$ cat config.mk
export PLATFORM = asap7
export DESIGN_NAME = fifo_spi_tx
export DESIGN_NICKNAME = d
export VERILOG_FILES = /design/src/rtl/spi_tx_pkg.sv /design/src/rtl/spi_sclk_gen.sv /design/src/rtl/fifo_spi_tx.sv
export SDC_FILE = /design/constraint.sdc
export NUM_CORES = 1
export LEC_CHECK = 0
export ABC_AREA = 1
export BUFFER_PORTS_ARGS = -buffer_cell BUFx2_ASAP7_75t_R
export CAP_MARGIN = 40
export CELL_PAD_IN_SITES_DETAIL_PLACEMENT = 2
export CELL_PAD_IN_SITES_GLOBAL_PLACEMENT = 2
export CORE_MARGIN = 0.75
export CORE_UTILIZATION = 34
export CORNER = BC
export DETAILED_ROUTE_END_ITERATION = 6
export PLACE_DENSITY = 0.82
export RECOVER_POWER = 100
export SLEW_MARGIN = 15
export SYNTH_ARGS = -nofsm -noshare
export SYNTH_HDL_FRONTEND = slang
export SYNTH_SLANG_ARGS = --single-unit
$ cat constraint.sdc
# times in ps, capacitances in fF
create_clock -name clk -period 160 [get_ports clk]
set_input_delay 16 -clock clk [delete_from_list [all_inputs] [get_ports clk]]
set_output_delay 16 -clock clk [all_outputs]
set_load 5 [all_outputs]
$ cat src/rtl/spi_tx_pkg.sv
// spi_tx_pkg: shared types and widths for the FIFO-to-SPI transmit drain.
package spi_tx_pkg;
   localparam int SPI_DATA_WIDTH = 16;
   typedef enum logic [2:0] {IDLE, FETCH, LOAD, SHIFT, GAP} spi_tx_state_e;
endpackage

$ cat src/rtl/spi_sclk_gen.sv
// spi_sclk_gen: half-period counter producing sclk rise/fall ticks while run is high.
module spi_sclk_gen #(
   parameter int CLK_DIV = 2
) (
   input  logic clk,
   input  logic rst,
   input  logic run,
   output logic rise_tick,
   output logic fall_tick
);
   localparam int DW = $clog2(CLK_DIV + 1);
   logic [DW-1:0] div_q, div_d;
   logic          phase_q, phase_d, last;
   assign last = div_q == DW'(CLK_DIV - 1);
   always_comb begin
      div_d   = last ? '0 : div_q + 1'b1;
      phase_d = last ? ~phase_q : phase_q;
   end
   always_ff @(posedge clk) begin
      if (rst || !run) begin
         div_q   <= '0;
         phase_q <= 1'b0;
      end else begin
         div_q   <= div_d;
         phase_q <= phase_d;
      end
   end
   // phase_q low means sclk is in its low half, so the tick ending it is a rise
   assign rise_tick = run && last && !phase_q;
   assign fall_tick = run && last && phase_q;
endmodule

$ cat src/rtl/fifo_spi_tx.sv
// fifo_spi_tx: drains the transmit FIFO one word at a time and shifts it out as an SPI mode-0 master.
module fifo_spi_tx
   import spi_tx_pkg::*;
#(
   parameter int DATA_WIDTH = SPI_DATA_WIDTH,
   parameter int CLK_DIV    = 2,
   parameter int GAP_CYCLES = 2
) (
   input  logic                  clk,
   input  logic                  rst,
   input  logic                  enable,
   input  logic                  fifo_empty,
   input  logic [DATA_WIDTH-1:0] fifo_dout,
   output logic                  fifo_rd_en,
   output logic                  sclk,
   output logic                  mosi,
   output logic                  ss_n,
   output logic                  busy,
   output logic                  word_done
);
   localparam int BW = $clog2(DATA_WIDTH + 1);
   localparam int GW = $clog2(GAP_CYCLES + 1);
   spi_tx_state_e         state_q, state_d;
   logic [DATA_WIDTH-1:0] sh_q;
   logic [BW-1:0]         bit_q;
   logic [GW-1:0]         gap_q;
   logic                  sclk_q, mosi_q, ss_n_q, done_q;
   logic                  rise, fall, last_bit, gap_last, go;
   assign last_bit = bit_q == BW'(DATA_WIDTH - 1);
   assign gap_last = gap_q == GW'(GAP_CYCLES - 1);
   assign go       = enable && !fifo_empty;
   spi_sclk_gen #(.CLK_DIV(CLK_DIV)) u_sclk (
      .clk      (clk),
      .rst      (rst),
      .run      (state_q == SHIFT),
      .rise_tick(rise),
      .fall_tick(fall)
   );
   always_ff @(posedge clk) begin
      if (rst) state_q <= IDLE;
      else     state_q <= state_d;
   end
   // FIFO is never re-checked in FETCH: this block is its only reader
   always_comb begin
      state_d = state_q;
      case (state_q)
         IDLE:    state_d = go ? FETCH : IDLE;
         FETCH:   state_d = LOAD;
         LOAD:    state_d = SHIFT;
         SHIFT:   state_d = (fall && last_bit) ? GAP : SHIFT;
         GAP:     state_d = gap_last ? (go ? FETCH : IDLE) : GAP;
         default: state_d = IDLE;
      endcase
   end
   always_comb begin
      fifo_rd_en = state_q == FETCH;
      busy       = state_q != IDLE;
   end
   always_ff @(posedge clk) begin
      if (rst) begin
         sh_q   <= '0;
         bit_q  <= '0;
         gap_q  <= '0;
         sclk_q <= 1'b0;
         mosi_q <= 1'b0;
         ss_n_q <= 1'b1;
         done_q <= 1'b0;
      end else begin
         done_q <= 1'b0;
         gap_q  <= (state_q == GAP) ? gap_q + 1'b1 : '0;
         if (state_q == LOAD) begin
            sh_q   <= fifo_dout;
            mosi_q <= fifo_dout[DATA_WIDTH-1];
            ss_n_q <= 1'b0;
            sclk_q <= 1'b0;
            bit_q  <= '0;
         end else if (rise) begin
            sclk_q <= 1'b1;
         end else if (fall) begin
            sclk_q <= 1'b0;
            if (last_bit) begin
               ss_n_q <= 1'b1;
               mosi_q <= 1'b0;
               done_q <= 1'b1;
            end else begin
               bit_q  <= bit_q + 1'b1;
               sh_q   <= {sh_q[DATA_WIDTH-2:0], 1'b0};
               mosi_q <= sh_q[DATA_WIDTH-2];
            end
         end
      end
   end
   assign sclk      = sclk_q;
   assign mosi      = mosi_q;
   assign ss_n      = ss_n_q;
   assign word_done = done_q;
endmodule

==> results by group, run 1 <==
Run status
  • Status: finished with violations
  • Violated checks: negative setup slack

Worst setup path
  • Required time of the critical path: 187 ps
  • WP data arrival: ~200 ps
  • Worst Path Max Fanout: 7
  • Most frequent cell on the critical path: AOI21x1
  • CP peak stage delay: between 50 and 60 ps
  • Slowest CP cell: DFFHQNx2
  • CP endpoint kind: flip-flop
  • Worst setup SP type: flip-flop
  • Worst path cell trace: INVx3, BUFx3, NAND3x2, NOR2x2, AOI21x1, BUFx6f, NAND2x2, AOI21x1
  • Worst setup path category: flip-flop to flip-flop

Clock network
  • Clock Root Buffer: BUFx2
  • H-tree levels: 2
  • CTS Sinks: 32
  • Clock slew seen by the registers of the worst setup and hold paths: 23 ps
  • Cts bufs inserted: 5
  • Worst skew pair latency: about 38 ps
  • Max clock buf depth: 2
  • CTS tree: built

Power
  • Lkg Pwr: roughly 25 nW
  • Tot Pwr: about 720 uW
  • PD cells: around 20000 mW/mm^2
  • Worst vdd ir: between 3 and 4 mV

Global route
  • Largest net degree at the start of global routing: 15
  • Vias in the first global route: 2171
  • Total grt overflow: 0
  • Global-route wire length before repair: 943 um
  • Most Used Layer, Global Route: M3
  • GR Util M4: 0.0208
  • M2 Track Usage GR: 0.139
  • GRT Util Overall: 0.0688
  • Routing usage on M3: 0.148

Timing
  • Worst slew pin tran: 48.7 ps
  • Clock Skews: ~3.3 ps
  • Final WS setup: -8.32 ps
  • Minimum clock period: about 170 ps
  • Max Fclk: slightly below 6000 MHz
  • # setup viols final: 17
  • Fin crit share: 1.05
  • Slew headroom: 0.848
  • Final Hold Viols: 0
  • RSZ-0062 raised after global routing: true
  • Max Slew Vio Count: 0

Logic synthesis
  • Synth cell types: 26
  • Cell Area, Synth: about 27 um^2
  • Top cell type by total area after synthesis: DFFHQNx1
  • Yosys reg bits: 32
  • Synth top area share: 0.349
  • Syn Nets: 238
  • YS warnings: 1
  • Top cells by area, synth: DFFHQNx1, AOI21x1, NAND2x1
  • Seq/Total Area, Yosys: 0.349
  • Post-Syn Area per Cell: between 0.1 and 0.15 um^2
  • Post-Synthesis Cells: roughly 220

Drt
  • DRT Pass-1 Iters: 2
  • DR iter-0 viols: roughly 50
  • Final ANT Viol Nets: 0
  • Post-route DRC: 0
  • WL/cell: between 1.5 and 2 um
  • Drt total wl: 584 um
  • Vias post-DR: approximately 1.9k
  • Vias per std cell: ~5.5

Worst hold path
  • Hold crit path type: input pin to flip-flop

Final layout
  • P&R area growth vs syn: 33.8%
  • Layout Cells excl Fill: 353
  • Share of layout cells above drive strength 1: 0.391
  • Nets@finish: between 300 and 400
  • Design Area, Final: about 36 um^2
  • Inserted Diodes: 0

Place
  • Placed cells: roughly 330
  • Area after DPL: 32.4 um^2
  • Dpl hpwl: a little over 400 um
  • RD Place Congestion: 0.517
  • IO Port Bufs: 25

Die
  • Die Y-Extent: ~10 um
  • Io pins: 26
  • Starting Density: 0.349
  • Num rows: 32
  • Die X: roughly 10 um
  • Die Area: between 100 and 150 um^2
  • Core outline area: roughly 77 um^2

Job
  • Maxcap violations: 0
[final timing paths]
check             depth (start not counted)  slack, ps       end         start
setup reg to reg                          8         -8  sh_q[12]    state_q[0]
hold / removal                            4        0.4   sh_q[2]  fifo_dout[2]
setup / recovery                          8         -8  sh_q[12]    state_q[0]
hold reg to reg                           2         46      sclk          sclk
[final cells by class]
type,instances,area [um^2]
Clock buffer,7,0.598
Fill cell,524,40.8
Inverter,35,1.66
Multi-Input combinational cell,143,15.6
Sequential cell,32,9.36
Tap cell,64,1.87
Timing Repair Buffer,72,6.66
[stage by stage]
| step | setup TNS [ps] | worst slack [ps] | hold WS [ps] | utilization |
|---|---|---|---|---|
| 5_1_grt | -238 | -14.8 | -0.123 | 0.467 |
| 2_1_floorplan | -120 | -8.66 | 19.0 | - |
| 6_report | -115 | -8.32 | 0.418 | 0.467 |
| 3_5_place_dp | -39.9 | -4.94 | 34.0 | 0.423 |
| 3_3_place_gp | -10.5 | -1.63 | 33.5 | 0.423 |
| 4_1_cts | -75.3 | -5.47 | 0.0422 | 0.453 |
[power breakdown]
group	internal, mW	total [mW]	switching, mW
logic	0.0939	0.214	0.120
clock network	0.0721	0.178	0.105
registers	0.322	0.332	0.00934
total	0.488	0.723	0.235
[logic make-up (layout without fill, tap and decap cells)]
group                  Yosys count  count (layout)  share of synthesized area
AND/OR/NAND/NOR                 93              94                      0.342
XOR/XNOR                         2               2                     0.0120
buffers and inverters           44             114                     0.0983
flip-flops                      32              32                      0.349
AO/OA/AOI/OAI                   47              47                      0.198
[routing by layer]
metal  vias to the layer above  wire, um  share of wire
M1                         821         -              -
M2                        1038       230           0.39
M3                          43       313           0.54
M4                          22        21          0.036
M5                           0        18          0.031
M6                           0         0              0
M7                           -         0              0
[synth_stat cells, drive strengths merged]
| library cell | count |
|---|---|
| AO21 | 6 |
| AND3 | 15 |
| NAND2 | 42 |
| INV | 35 |
| XNOR2 | 1 |
| OAI21 | 5 |
| OA21 | 1 |
| XOR2 | 1 |
| BUF | 9 |
| AOI21 | 34 |
| NAND3 | 3 |
| OA211 | 1 |
| DFFHQN | 32 |
| NOR3 | 2 |
| OR4 | 1 |
| AND2 | 4 |
| NOR2 | 25 |
| AND4 | 1 |
[state kept, by name, indices dropped and copies added, names as in the netlist]
signal	count
bit_q	5
gap_q	2
mosi	1
sclk	1
sh_q	15
ss_n	1
state_q	3
u_sclk.div_q	2
u_sclk.phase_q	1
word_done	1
[critical path: cells and delay by family (launching register included)]
family,cells,cell delay (ps)
buffers and inverters,3,46
AND/OR/NAND/NOR,3,31
flip-flops,1,52
AO/OA/AOI/OAI,2,25
[cells in the final DEF (no fill, tap or decap), drive strengths merged]
cell type | Yosys | layout
NAND3 | 3 | 3
INV | 35 | 35
AND2 | 4 | 4
OA211 | 1 | 1
AO21 | 6 | 6
OR4 | 1 | 1
AOI21 | 34 | 34
NAND2 | 42 | 42
BUF | 9 | 79
NOR2 | 25 | 26
AND3 | 15 | 15
AND4 | 1 | 1
NOR3 | 2 | 2
OAI21 | 5 | 5
OA21 | 1 | 1
DFFHQN | 32 | 32
XNOR2 | 1 | 1
XOR2 | 1 | 1
[what timing repair did]
action,4_1_cts,5_1_grt
setup buffers,9,1
resized for setup,11,13
hold endpoints to repair,9,3
gates cloned,1,1
hold buffers,5,3
endpoints found under the setup margin,17,24
pin swaps,9,20
Power figures use the tool's default switching activity.
==> run 2, diff against run 1 <==
Settings changed: MAX_ROUTING_LAYER set to M5, RECOVER_POWER 100 to unset.
==> results by group, run 2 (synthesis results as in run 1) <==
Timing
  • Final Hold Viols: 0
  • Final WS setup: -11.1 ps
  • Max Slew Vio Count: 0
  • RSZ-0062 raised after global routing: true
  • Clock Skews: 3.14 ps
  • # setup viols final: 18
  • TNS Setup: -164 ps
  • Max Fclk: approximately 5800 MHz
  • Minimum clock period: approximately 170 ps
  • Slew headroom: 0.824
  • Worst slew pin tran: about 56 ps
  • Fin crit share: 1.07

Global route
  • Global-route wire length before repair: roughly 870 um
  • GRT Util Overall: 0.0818
  • Total grt overflow: 0
  • Largest net degree at the start of global routing: 17
  • Vias in the first global route: slightly above 2k

Drt
  • Vias post-DR: 1905
  • WL/cell: roughly 1.6 um
  • Post-route DRC: 0
  • Routed wl M4: around 16 um
  • Routed M2 length: ~230 um
  • DRT Pass-1 Iters: 2
  • Final ANT Viol Nets: 0
  • DR iter-0 viols: 20
  • Vias per std cell: around 5.5
  • Drt total wl: 557 um
  • M3 wire len: between 200 and 300 um

Worst setup path
  • Reg-to-Reg End: sh_q[10]
  • R2R depth: 9
  • Crit path launch: state_q[1]
  • Setup slack, reg-to-reg: -11 ps
  • WP data arrival: approximately 200 ps
  • CP endpoint kind: flip-flop
  • Worst setup path endpoint: sh_q[10]
  • R2r startpoint: state_q[1]
  • Worst setup SP type: flip-flop
  • Worst setup path category: flip-flop to flip-flop
  • Worst Path Max Fanout: 7
  • Required time of the critical path: roughly 180 ps

Power
  • PD cells: 19700 mW/mm^2
  • Lkg Pwr: between 20 and 30 nW
  • Sw Share: 0.323
  • Tot Pwr: 694 uW
  • Net load switching power: approximately 220 uW
  • Worst vdd ir: approximately 4.5 mV
  • Clock Power Share: 0.210
  • Comb power frac: 0.311
  • Internal: approximately 470 uW
  • Register share of total power: 0.479

Clock network
  • CTS tree: built
  • CTS Sinks: 32
  • Cts bufs inserted: 5
  • Clock Root Buffer: BUFx2
  • Max clock buf depth: 2
  • Worst skew pair latency: 37 ps
  • H-tree levels: 2
  • Clock slew seen by the registers of the worst setup and hold paths: between 20 and 25 ps

Worst hold path
  • Hold crit path type: input pin to flip-flop

Die
  • Num rows: 32
  • Die Y-Extent: between 10 and 15 um
  • Starting Density: 0.349
  • Io pins: 26
  • Die Area: 107 um^2
  • Core outline area: 76.5 um^2
  • Die X: between 10 and 15 um

Final layout
  • Footprint of the multi-input gates: between 15 and 20 um^2
  • Nets@finish: 303
  • Final Util: 0.461
  • Reg area: around 9.4 um^2
  • Fill cells: between 500 and 600
  • Max reg flops: 15
  • Share of layout cells above drive strength 1: 0.379
  • Biggest register: sh_q
  • Inserted Diodes: 0
  • Commonest non-fill, non-tap cell in the layout: AOI21x1
  • Regs by FF count: sh_q (15), bit_q (5), state_q (3)
  • P&R area growth vs syn: 32.0%
  • Commonest non-fill, non-tap cells in the layout: AOI21x1, INVx1, BUFx2

Run status
  • Status: finished with violations
  • Violated checks: negative setup slack

Place
  • DP Worst Slack: -4.29 ps
  • IO Port Bufs: 25
  • Dpl hpwl: approximately 400 um
  • RD Place Congestion: approximately 0.56

Job
  • Maxcap violations: 0
[run 2: cell count changes in the layout (fill, tap and decap cells not counted), sizes merged]
cell / before / now
BUF: 79 / 72
[run 2: final cells by class]
class,instances,share of cell area
Clock buffer,6,0.0124
Inverter,35,0.0467
Multi-Input combinational cell,143,0.444
Sequential cell,32,0.265
Tap cell,64,0.0529
Timing Repair Buffer,66,0.178
[run 2: what timing repair did]
item,in CTS,in global routing
resized for setup,3,24
hold endpoints to repair,2,0
endpoints found under the setup margin,17,25
pin swaps,3,19
setup buffers,4,7
gates cloned,0,2
hold buffers,2,0
[run 2: critical path, stage by stage (launching register included)]
cell      delay (ps)
DFFHQNx2          46
BUFx6f            15
INVx3              5
BUFx6f            12
NAND3x2           12
NOR2x2            10
AOI21x1           16
BUFx6f            23
NAND2x2            7
AOI21x1            8
[run 2: power by group through the flow]
stage / Sequential [mW] / Clock, mW / Combinational, mW
after floorplan: 0.347 / 0 / 0.133
after global placement: 0.346 / 0 / 0.176
after detailed placement: 0.346 / 0 / 0.178
after CTS: 0.332 / 0.150 / 0.188
after global routing: 0.333 / 0.157 / 0.226
final: 0.332 / 0.146 / 0.216
[run 2: worst min path at each step]
stage	slack, ps	to	from	depth (start not counted)
global route	-0.08	sh_q[1]	fifo_dout[1]	4
floorplan	19	mosi	fifo_dout[15]	2
finish	0.9	sh_q[1]	fifo_dout[1]	4
CTS	0.1	sh_q[1]	fifo_dout[1]	4
detailed placement	33	mosi	fifo_dout[15]	3
global placement	34	mosi	fifo_dout[15]	3
[run 2: through the flow]
step,cell area (um^2),cells,hold WS (ps)
floorplan,26.8,218,19.0
global placement,32.3,325,33.7
detailed placement,32.3,325,33.4
CTS,33.3,337,0.125
global route,35.3,346,-0.0790
finish,35.3,346,0.883
[run 2: layer usage]
layer,global-route usage,up-vias,part of all wire
M1,-,808,-
M2,0.131,1035,0.41
M3,0.136,43,0.54
M4,0.0175,19,0.029
M5,0.0182,0,0.022
M6,-,0,0
M7,-,-,0
==> run 3, diff against run 2 <==
Settings changed: CORE_ASPECT_RATIO set to 0.5.
Clock period 160 ps to 140 ps, I/O delays scaled along.
==> results by group, run 3 (synthesis results as in run 1) <==
Timing
  • Final Hold Viols: 0
  • Max Fclk: about 5700 MHz
  • Slew headroom: 0.845
  • Hold slack: between 1.5 and 2 ps
  • Final WS setup: -34.0 ps
  • Minimum clock period: about 170 ps
  • Max Slew Vio Count: 0
  • RSZ-0062 raised after global routing: true
  • Clock Skews: 2.91 ps
  • # setup viols final: 30
  • Fin crit share: 1.24
  • Worst slew pin tran: a little under 50 ps

Worst setup path
  • Worst setup path category: flip-flop to flip-flop
  • Worst Path Max Fanout: 8
  • CP endpoint kind: flip-flop
  • Worst setup SP type: flip-flop
  • Required time of the critical path: about 170 ps
  • Reg-to-Reg End: sh_q[6]
  • WP data arrival: about 200 ps
  • R2R depth: 9
  • R2r startpoint: state_q[1]
  • Setup slack, reg-to-reg: -34 ps

Place
  • Area after DPL: 32.1 um^2
  • Dpl hpwl: 430 um
  • RD Place Congestion: ~0.58
  • DP Worst Slack: -24.8 ps
  • IO Port Bufs: 25

Drt
  • Final ANT Viol Nets: 0
  • Post-route DRC: 0
  • WL/cell: 2.42 um
  • Vias per std cell: between 6 and 7
  • Vias post-DR: 2244
  • Routed wl M4: roughly 46 um
  • Drt total wl: approximately 860 um
  • M3 wire len: approximately 440 um
  • Routed M2 length: 354 um
  • DRT Pass-1 Iters: 2
  • DR iter-0 viols: 32

Clock network
  • Cts bufs inserted: 5
  • CTS tree: built
  • Clock slew seen by the registers of the worst setup and hold paths: between 15 and 20 ps
  • CTS Sinks: 32
  • H-tree levels: 2
  • Max clock buf depth: 2
  • Worst skew pair latency: around 42 ps
  • Clock Root Buffer: BUFx4

Final layout
  • Nets@finish: 330
  • Commonest non-fill, non-tap cells in the layout: BUFx2, BUFx3, AOI21x1
  • Share of layout cells above drive strength 1: 0.447
  • Regs by FF count: sh_q (15), bit_q (5), state_q (3)
  • Design Area, Final: roughly 38 um^2
  • Biggest register: sh_q
  • Max reg flops: 15
  • Commonest non-fill, non-tap cell in the layout: BUFx2
  • P&R area growth vs syn: 42.1%
  • Fill cells: just under 500
  • Inserted Diodes: 0

Die
  • Die Y-Extent: 7.77 um
  • Core outline area: 74.4 um^2
  • Die Area: about 110 um^2
  • Num rows: 22
  • Die X: between 10 and 15 um
  • Starting Density: 0.359
  • Io pins: 26

Worst hold path
  • Hold crit path type: input pin to flip-flop
  • Hold Path End: sh_q[14]
  • Hold Path Depth: 4
  • Beginning of the worst hold path: fifo_dout[14]

Power
  • Lkg Pwr: 29.0 nW
  • PD cells: around 26000 mW/mm^2
  • Worst vdd ir: 7.48 mV

Global route
  • Global-route wire length before repair: 1.29 mm
  • GRT Util Overall: 0.129
  • Vias in the first global route: 2299
  • Largest net degree at the start of global routing: 12
  • Total grt overflow: 0

Run status
  • Status: finished with violations
  • Violated checks: negative setup slack

Job
  • Maxcap violations: 0
[run 3: where the power goes]
group          internal [mW]  switching [mW]  total (mW)
Combinational          0.132           0.152       0.284
Sequential             0.370          0.0123       0.383
Clock                  0.198           0.127       0.326
[run 3: routing by layer]
metal  part of all wire  track usage  vias to the layer above
M3                 0.51        0.211                       89
M6                    0            -                        0
M2                 0.41        0.216                     1262
M5                0.026       0.0269                        0
M4                0.053       0.0257                       29
M7                    0            -                        -
M1                    -            -                      864
[run 3: per-stage QoR]
| stage | power [mW] | setup TNS (ps) | util | cells |
|---|---|---|---|---|
| floorplan | 0.549 | -571 | - | 218 |
| global placement | 0.600 | -483 | 0.431 | 311 |
| detailed placement | 0.604 | -533 | 0.431 | 311 |
| CTS | 0.976 | -553 | 0.495 | 349 |
| global route | 1.02 | -850 | 0.510 | 355 |
| finish | 0.992 | -732 | 0.510 | 355 |
[run 3: final cells by class]
type                       count  area [um^2]  area share
sequential                    32         9.37       0.247
timing repair buffer          93         8.73       0.230
multi-input combinational    143         15.8       0.416
clock buffer                   8         1.09      0.0288
inverter                      35         1.66      0.0438
tap                           44         1.28      0.0338
[run 3: how the worst max path moves through the flow]
stage	start	to	slack (ps)	depth (start not counted)
CTS	state_q[1]	sh_q[6]	-26	9
global placement	state_q[2]	sh_q[9]	-23	7
finish	state_q[1]	sh_q[6]	-34	9
detailed placement	state_q[1]	sh_q[10]	-25	7
global route	state_q[1]	sh_q[2]	-38	9
floorplan	state_q[0]	sh_q[10]	-29	7
[run 3: repair_timing]
action                                  CTS  global route
hold buffers                             14             0
gates resized for setup                  29            11
hold endpoints to repair                 12             0
gates cloned                              2             0
endpoints found under the setup margin   28            30
setup buffers                            15             8
pin swaps                                10            21
[run 3: critical path: stages (launching register included)]
cell,delay [ps]
DFFHQNx2,46
BUFx6f,16
INVx4,5
BUFx6f,12
NAND3x2,11
NOR2x2,11
AOI21x1,17
BUFx6f,20
NAND2x1,9
AOI21x1,10
